$ cat src/rtl/csa_tree_pipe.sv
// rtl/csa_tree_pipe.sv - pipelined multi-operand 3:2 carry-save adder tree
// Optional final carry-propagate stage enabled by defining CSA_FINAL_CPA_EN.
module csa_tree_pipe #(
  parameter int W = 32,
  parameter int NUM_OPS = 8,
  localparam int OW = W + $clog2(NUM_OPS)
) (
  input  logic                   clk,
  input  logic                   reset,
  input  logic                   in_valid,
  output logic                   in_ready,
  input  logic [NUM_OPS*W-1:0]   in_data,
  output logic                   out_valid,
  input  logic                   out_ready,
  output logic [OW-1:0]          out_c,
  output logic [OW-1:0]          out_s,
  output logic [OW-1:0]          out_sum
);

  function automatic int f_next(input int n);
    return 2 * (n / 3) + (n % 3);
  endfunction

  function automatic int f_count(input int lvl);
    int n;
    n = NUM_OPS;
    for (int t = 0; t < lvl; t++) n = f_next(n);
    return n;
  endfunction

  function automatic int f_levels(input int n0);
    int n;
    int l;
    n = n0;
    l = 0;
    while (n > 2) begin
      n = f_next(n);
      l++;
    end
    return l;
  endfunction

  localparam int L = f_levels(NUM_OPS);

  logic [OW-1:0] w_src [L][NUM_OPS];
  logic [OW-1:0] w_nxt [L][NUM_OPS];
  logic [OW-1:0] r_stg [L][NUM_OPS];
  logic [L-1:0]  r_vld;
  logic          w_adv;

  assign w_adv    = ~out_valid | out_ready;
  assign in_ready = w_adv;

  // Bubbles enter as zeros so idle stages never carry stale operands.
  always_comb begin
    for (int i = 0; i < NUM_OPS; i++) begin
      w_src[0][i] = in_valid ? OW'(in_data[i*W +: W]) : '0;
    end
    for (int k = 1; k < L; k++) begin
      for (int i = 0; i < NUM_OPS; i++) begin
        w_src[k][i] = r_stg[k-1][i];
      end
    end
  end

  // Next list order per level: all sums, then all shifted carries, then leftovers.
  always_comb begin
    int n;
    int g;
    n = 0;
    g = 0;
    for (int k = 0; k < L; k++) begin
      n = f_count(k);
      g = n / 3;
      for (int i = 0; i < NUM_OPS; i++) begin
        w_nxt[k][i] = '0;
      end
      for (int j = 0; j < NUM_OPS / 3; j++) begin
        if (j < g) begin
          w_nxt[k][j]   = w_src[k][3*j] ^ w_src[k][3*j+1] ^ w_src[k][3*j+2];
          w_nxt[k][g+j] = ((w_src[k][3*j]   & w_src[k][3*j+1]) |
                           (w_src[k][3*j]   & w_src[k][3*j+2]) |
                           (w_src[k][3*j+1] & w_src[k][3*j+2])) << 1;
        end
      end
      for (int p = 0; p < 2; p++) begin
        if (p < n % 3) begin
          w_nxt[k][2*g+p] = w_src[k][3*g+p];
        end
      end
    end
  end

  always_ff @(posedge clk or negedge reset) begin
    if (!reset) begin
      r_vld <= '0;
      for (int k = 0; k < L; k++) begin
        for (int i = 0; i < NUM_OPS; i++) begin
          r_stg[k][i] <= '0;
        end
      end
    end else if (w_adv) begin
      r_vld[0] <= in_valid;
      for (int k = 1; k < L; k++) begin
        r_vld[k] <= r_vld[k-1];
      end
      for (int k = 0; k < L; k++) begin
        for (int i = 0; i < NUM_OPS; i++) begin
          r_stg[k][i] <= w_nxt[k][i];
        end
      end
    end
  end

`ifdef CSA_FINAL_CPA_EN
  logic          r_cpa_vld;
  logic [OW-1:0] r_c;
  logic [OW-1:0] r_s;
  logic [OW-1:0] r_sum;

  always_ff @(posedge clk or negedge reset) begin
    if (!reset) begin
      r_cpa_vld <= 1'b0;
      r_c       <= '0;
      r_s       <= '0;
      r_sum     <= '0;
    end else if (w_adv) begin
      r_cpa_vld <= r_vld[L-1];
      r_c       <= r_stg[L-1][1];
      r_s       <= r_stg[L-1][0];
      r_sum     <= r_stg[L-1][0] + r_stg[L-1][1];
    end
  end

  assign out_valid = r_cpa_vld;
  assign out_c     = r_c;
  assign out_s     = r_s;
  assign out_sum   = r_sum;
`else
  // The last level always reduces three vectors: sum lands at 0, carry at 1.
  assign out_valid = r_vld[L-1];
  assign out_c     = r_stg[L-1][1];
  assign out_s     = r_stg[L-1][0];
  assign out_sum   = '0;
`endif

endmodule
$ cat config.mk
export PLATFORM = ihp-sg13g2
export DESIGN_NAME = csa_tree_pipe
export DESIGN_NICKNAME = d
export VERILOG_FILES = /design/src/rtl/csa_tree_pipe.sv
export SDC_FILE = /design/constraint.sdc
export NUM_CORES = 1
export LEC_CHECK = 0
export ABC_CLOCK_PERIOD_IN_PS = 1000
export BUFFER_PORTS_ARGS = -buffer_cell sg13g2_buf_2
export CAP_MARGIN = 40
export CORE_MARGIN = 22
export CORE_UTILIZATION = 59
export DETAILED_ROUTE_END_ITERATION = 6
export PLACE_DENSITY = 0.85
export SYNTH_ARGS = -nofsm -noshare
export SYNTH_HDL_FRONTEND = slang
export SYNTH_SLANG_ARGS = --single-unit
$ cat constraint.sdc
create_clock -name clk -period 1 [get_ports clk]
set_input_delay 0.2 -clock clk [delete_from_list [all_inputs] [get_ports clk]]
set_output_delay 0.2 -clock clk [all_outputs]
set_load 0.02 [all_outputs]
==> results of run 1 <==
-- cells in the final DEF, fill, tap and decap left out, types with 129 or more instances in the layout --
cell type  instances
buf_2            418
buf_8            137
dfrbpq_1         490
inv_1            132
nand2_1          377
nand3_1          131
o21ai_1          326
xnor2_1          129
xor2_1           190
-- final cells by class --
class                      count  share of cell area
sequential                   490               0.414
multi-input combinational   1898               0.336
timing repair buffer         736               0.168
clock buffer                  82              0.0642
inverter                     133              0.0130
tie                           39             0.00488
-- worst max-delay path by stage --
stage,startpoint,to,slack [ns],cells past startpoint
2_1_floorplan,r_vld[3]$_DFFE_PN0P_,r_stg[457]$_DFFE_PN0P_,0.03,7
3_3_place_gp,out_ready,r_stg[1061]$_DFFE_PN0P_,-0.12,7
3_5_place_dp,out_ready,r_stg[926]$_DFFE_PN0P_,-0.34,10
4_1_cts,r_vld[3]$_DFFE_PN0P_,in_ready,-0.23,6
5_1_grt,r_vld[3]$_DFFE_PN0P_,out_c[14]$_DFFE_PN0P_,-0.33,9
6_report,r_vld[3]$_DFFE_PN0P_,out_c[14]$_DFFE_PN0P_,-0.25,9
-- stage by stage --
step	power, uW	worst slack (ns)	setup TNS (ns)	hold slack (ns)	std cells
floorplan	52500	0.0339	0	0.260	2926
global placement	57100	-0.116	-8.92	0.270	3264
detailed placement	58400	-0.343	-26.20	0.276	3269
CTS	77300	-0.231	-49.52	0.000288	3361
global route	82100	-0.326	-91.71	-0.0115	3378
finish	79200	-0.254	-59.53	0.0513	3378
-- power by group through the flow --
stage / registers, uW / clock network, uW / logic (uW)
2_1_floorplan: 38300 / 0 / 14200
3_3_place_gp: 40100 / 0 / 17100
3_5_place_dp: 40500 / 0 / 17900
4_1_cts: 40400 / 17800 / 19100
5_1_grt: 41100 / 18600 / 22400
6_report: 40600 / 17900 / 20700
-- cell usage after synthesis (all sizes together) --
library cell | number | area share
mux2 | 37 | 0.014
and2 | 64 | 0.012
dfrbpq | 490 | 0.50
o21ai | 326 | 0.062
inv | 133 | 0.015
nor2b | 1 | 0.00026
buf | 366 | 0.084
xnor2 | 129 | 0.039
nand2 | 387 | 0.059
nand2b | 1 | 0.00019
a21oi | 126 | 0.024
xor2 | 190 | 0.058
nand3 | 131 | 0.025
tielo | 1 | 0.00015
nor2 | 126 | 0.019
nor3 | 126 | 0.024
a21o | 126 | 0.033
or3 | 64 | 0.017
nand4 | 64 | 0.015
-- flip-flops by register name, indices dropped and copies added (netlist names) --
name	flops
r_stg	420
r_vld	4
out_s	34
out_c	32
-- routing by layer --
| metal | vias to the layer above | part of all wire |
|---|---|---|
| Metal5 | - | 0.0016 |
| Metal2 | 10500 | 0.50 |
| Metal1 | 10800 | - |
| Metal3 | 965 | 0.44 |
| Metal4 | 26 | 0.061 |
-- repair_timing --
action,CTS,global route
setup endpoints to repair,295,486
pin swaps,2,71
hold endpoints to repair,3,6
hold buffers,3,6
setup buffers,8,13
resized for setup,106,143
-- cell families (layout without fill, tap and decap cells) --
logic type | count (synthesis) | in the layout | share of synthesized area
AOI/OAI and AO/OA | 578 | 578 | 0.119
xor gates and xnor gates | 319 | 319 | 0.0965
buffers and inverters | 499 | 951 | 0.0996
DFF | 490 | 490 | 0.500
muxes | 37 | 37 | 0.0140
other | 1 | 39 | 0.000151
and+or+nand+nor | 964 | 964 | 0.170
-- critical path, delay by kind of cell (launching register included) --
family | cells | cell delay (ns)
buffers and inverters | 7 | 0.66
DFF | 1 | 0.18
AOI/OAI and AO/OA | 1 | 0.14
and+or+nand+nor | 1 | 0.13
==> summary.md, run 1 <==
| Metric | Value |
|---|---|
| Status | finished, violations left |
| Violated checks | fanout limit, setup timing |
| Clock share of power | 0.226 |
| CTS Buf Count | 79 |
| Post-DP Area | 52200 sq um |
| Core ar. | 80700 sq um |
| Setup Skew | 0.0137 ns |
| Initial core utilization | 0.594 |
| Fin. Hold Viols | 0 |
| DRT Metal2 WL | ~55000 um |
| DRC Markers | 0 |
| Chip Width | between 300 and 400 um |
| CP dominant cell by count | buf_8 |
| Sequential area share after synthesis | 0.500 |
| Clk sink count | 490 |
| Routability-driven placement congestion ratio | a little under 0.6 |
| Fin crit period | 1.25 ns |
| Fin util | 0.718 |
| DRT Wirelength | approximately 110000 um |
| Synth unique cells | 25 |
| Fill cell count | between 3000 and 4000 |
| DRT Pass-1 Iters | 5 |
| Critical path peak fanout | 7 |
| Crit-path slowest cell | dfrbpq_1 |
| Crit path DAT | approximately 1.4 ns |
| Switch Pwr | 20600 uW |
| WHS Endpoint | r_stg[951]$_DFFE_PN0P_ |
| VDD IR max | 25500 uV |
| Sw Ratio | 0.260 |
| H-tree depth | 4 |
| Metal3 WL | 48000 um |
| Tap Cells | 0 |
| Syn_area_per_cell | 16.6 sq um |
| Final Cycle Share | 1.25 |
| Root Driver | buf_16 |
| Inserted Diodes | 0 |
| TritonCTS clock tree | built |
| Final setup viols | roughly 470 |
| Max-fanout violation count | 1 |
| Mapped Area | 48000 sq um |
| Pwr dens | around 1400 nW/um^2 |
| Worst r2r src | r_vld[3]$_DFFE_PN0P_ |
| Fin worst setup slack | -0.254 ns |
| Detail Route Antenna Nets | 0 |
| Metal4 usage | 0.00942 |
| Dpl hpwl | ~81000 um |
| Vias in the first global route | 21600 |
| Metal2 Usage GRT | 0.302 |
| Reg power frac | 0.512 |
| DRT iter0 DRCs | between 1500 and 2000 |
| Wire per inst | 32.4 um |
| DR vias/cell | 6.58 |
| Slew headroom | 0.895 |
| Final net count | roughly 3600 |
| CTS Buffer Depth | 3 |
| Crit-path max cell delay | 0.18 ns |
| Skew-Pair Late Insertion Delay | 0.32 ns |
| Critical path class | reg2reg |
| Startpoint class of the critical path | register |
| Max Cap Viol | 0 |
| Int Power | 58600 uW |
| Worst min-delay path class | in2reg |
| Yosys reg bits | 490 |
| Worst r2r dst | out_c[14]$_DFFE_PN0P_ |
| Tightest Pin Transition | 0.264 ns |
| Cell count after synthesis | around 2900 |
| Final instance area | 58000 sq um |
| R2r worst-path depth | 9 |
| Combinational share of power | 0.262 |
| Die area | around 110000 sq um |
| Setup crit end kind | register |
| Die H | roughly 330 um |
| P&R area growth vs syn | 20.8% |
| Critical Path, Cell by Cell | nor2b_2, buf_8, buf_1, buf_8, buf_8, buf_8, buf_4, buf_2, a21o_1 |
| Port buffer count | ~330 |
| GRT Util Overall | 0.125 |
| Vias | about 22000 |
| Max Slew Vio Count | 0 |
| Global-route track usage on Metal3 | 0.200 |
| Gr busiest metal | Metal2 |
| Reg2reg setup slack | -0.25 ns |
| Storage element area | between 20000 and 25000 sq um |
| First-pass GRT wire length | 158000 um |
| Leak Pwr | between 1.5 and 2 uW |
| Hold path cells | 3 |
| IO Pins | 367 |
| GRT overflow | 0 |
| Max Clk Rate | 0.798 GHz |
| Multi-input logic area | slightly below 20000 sq um |
| Yosys warning count | 1 |
| Share of layout cells above drive strength 1 | 0.221 |
| Row count | 75 |
| Hold Startpoint | in_data[198] |
| RSZ-0062 raised after global routing | true |
| Reg clk slew, reported paths | approximately 0.030 ns |
| Critical Path RT | 1.19 ns |
| DR WL Metal4 | 6680 um |
| Largest net degree at the start of global routing | 17 |
| Antenna violations before repair | 0 |
Note: power is estimated with default switching activity, not from simulation.
==> run 2, diff against run 1 <==
- GPL_TIMING_DRIVEN: not set -> 0
==> summary.md, run 2 (synthesis gave the netlist of run 1 again) <==
| Metric | Value |
|---|---|
| Fin worst setup slack | -0.441 ns (-0.187 ns) |
| WHS | 0.0586 ns (+0.00734 ns) |
| Antenna violations before repair | 0 (unchanged) |
| Die H | 329 um (unchanged) |
| Max-fanout violation count | 1 (unchanged) |
| P&R area growth vs syn | 31.5% |
| Commonest non-fill, non-tap cell in the layout | dfrbpq_1 |
| Share of layout cells above drive strength 1 | 0.229 (+0.00775) |
| DRC Markers | 0 (unchanged) |
| Tightest Pin Transition | 0.351 ns (+0.0873 ns) |
| Max Slew Vio Count | 0 (unchanged) |
| Dpl ws | -1.13 ns (-0.787 ns) |
| DRT Pass-1 Iters | 7 (+2) |
| Core ar. | 80700 sq um (unchanged) |
| Leak Pwr | 1.88 uW (-6.0%) |
| Pwr dens | 1450 nW/um^2 (+6.0%) |
| Violated checks | fanout limit, setup timing |
| CTS Buffer Depth | 3 (unchanged) |
| Vias in the first global route | 24900 (+15%) |
| Slew headroom | 0.860 (-0.0348) |
| Final setup viols | 735 (+55%) |
| DRT Wirelength | 179000 um (+64%) |
| Critical Path RT | 1.15 ns (-0.04 ns) |
| Row count | 75 (unchanged) |
| Crit path DAT | 1.59 ns (+0.15 ns) |
| Wire per inst | 49.3 um (+52%) |
| Root Driver | buf_16 |
| DRT iter0 DRCs | 3793 (+140%) |
| Reg clk slew, reported paths | 0.03 ns (about the same) |
| Fin. Hold Viols | 0 (unchanged) |
| Die area | 108000 sq um (unchanged) |
| Fin crit period | 1.44 ns (+0.187 ns) |
| Max Cap Viol | 0 (unchanged) |
| Max Clk Rate | 0.694 GHz (-13%) |
| Most flops, register | r_stg |
| Fill cell count | 2399 (-22%) |
| Final net count | 3894 (+7.1%) |
| DR vias/cell | 7.94 (+21%) |
| Total power | 91300 uW (+15%) |
| H-tree depth | 4 (unchanged) |
| Fin util | 0.781 (+0.0632) |
| Dpl hpwl | 101000 um (+25%) |
| IO Pins | 367 (unchanged) |
| RSZ-0062 raised after global routing | true |
| Final Cycle Share | 1.44 (+0.187) |
| Startpoint class of the critical path | register |
| Initial core utilization | 0.594 (unchanged) |
| TritonCTS clock tree | built |
| Setup Skew | 0.0128 ns (-0.000881 ns) |
| Tap Cells | 0 (unchanged) |
| Detail Route Antenna Nets | 0 (unchanged) |
| Critical path class | reg2reg |
| Routability-driven placement congestion ratio | 0.589 (-0.22%) |
| First-pass GRT wire length | 212000 um (+34%) |
| Worst min-delay path class | in2reg |
| Inserted Diodes | 0 (unchanged) |
| Setup crit end kind | register |
| Skew-Pair Late Insertion Delay | 0.33 ns (about the same) |
| Max FFs per register | 420 (unchanged) |
| Chip Width | 329 um (unchanged) |
| Vias | 28900 (+30%) |
| Setup TNS | -166.70 ns (-107.17 ns) |
| CTS Buf Count | 79 (unchanged) |
| Critical path peak fanout | 8 (+1) |
| GRT overflow | 0 (unchanged) |
| Status | finished, violations left |
| VDD IR max | 28200 uV (+10%) |
| Port buffer count | 326 (-0.31%) |
| GRT Util Overall | 0.177 (+0.0518) |
| Largest net degree at the start of global routing | 17 (unchanged) |
| Most frequent cells in the layout | dfrbpq_1 (490), buf_2 (373), buf_1 (343) |
| Clk sink count | 490 (unchanged) |
## run 2: routing by layer
metal   vias up  global-route usage  share of wire  wire length [um]
Metal5        -            0.000412         0.0075              1350
Metal4      159              0.0549           0.22             38900
Metal3     3662               0.248           0.38             67700
Metal2    13700               0.429           0.40             71400
Metal1    11300                   -              -                 -
## run 2: final timing paths
check                                       from                       to  slack (ns)  cells after the start
min in group asynchronous                  reset  r_stg[1075]$_DFFE_PN0P_        0.44                      3
hold reg to reg            out_s[13]$_DFFE_PN0P_    out_s[13]$_DFFE_PN0P_        0.28                      2
setup / recovery            r_vld[3]$_DFFE_PN0P_   r_stg[817]$_DFFE_PN0P_       -0.44                     12
max in group asynchronous                  reset   r_stg[706]$_DFFE_PN0P_       -0.19                      6
hold / removal                      in_data[247]   r_stg[933]$_DFFE_PN0P_        0.06                      3
setup reg to reg            r_vld[3]$_DFFE_PN0P_   r_stg[817]$_DFFE_PN0P_       -0.44                     12
## run 2: metrics by stage
step | cells | cell area, sq um
2_1_floorplan | 2926 | 48200
3_5_place_dp | 3467 | 52800
3_3_place_gp | 3252 | 51200
5_1_grt | 3635 | 63100
4_1_cts | 3587 | 60200
6_report | 3635 | 63100
## run 2: critical path: stages, from the launching register on
cell,delay (ns)
dfrbpq_1,0.18
nor2b_2,0.11
buf_8,0.11
buf_1,0.09
buf_8,0.08
buf_16,0.07
buf_16,0.08
buf_16,0.09
buf_16,0.07
buf_8,0.07
buf_16,0.07
buf_16,0.07
o21ai_1,0.17
## run 2: timing repair
item / 4_1_cts / 5_1_grt
gates resized for setup: 443 / 275
endpoints found under the setup margin: 822 / 663
endpoints found under the hold margin: 2 / 1
pin swaps: 83 / 77
hold buffers: 2 / 1
setup buffers: 39 / 58
## run 2: report_power, final
part,switching [uW],internal (uW),total [uW]
logic,17000,15100,32100
registers,4480,36000,40500
clock network,6780,11900,18700
## run 2: area by class of cell
type | count | area [sq um] | area share
sequential | 490 | 24000 | 0.381
clock buffer | 82 | 3720 | 0.0590
buffer | 356 | 4940 | 0.0784
multi-input combinational | 1898 | 19700 | 0.313
inverter | 133 | 753 | 0.0119
timing repair buffer | 637 | 9630 | 0.153
tie | 39 | 283 | 0.00449
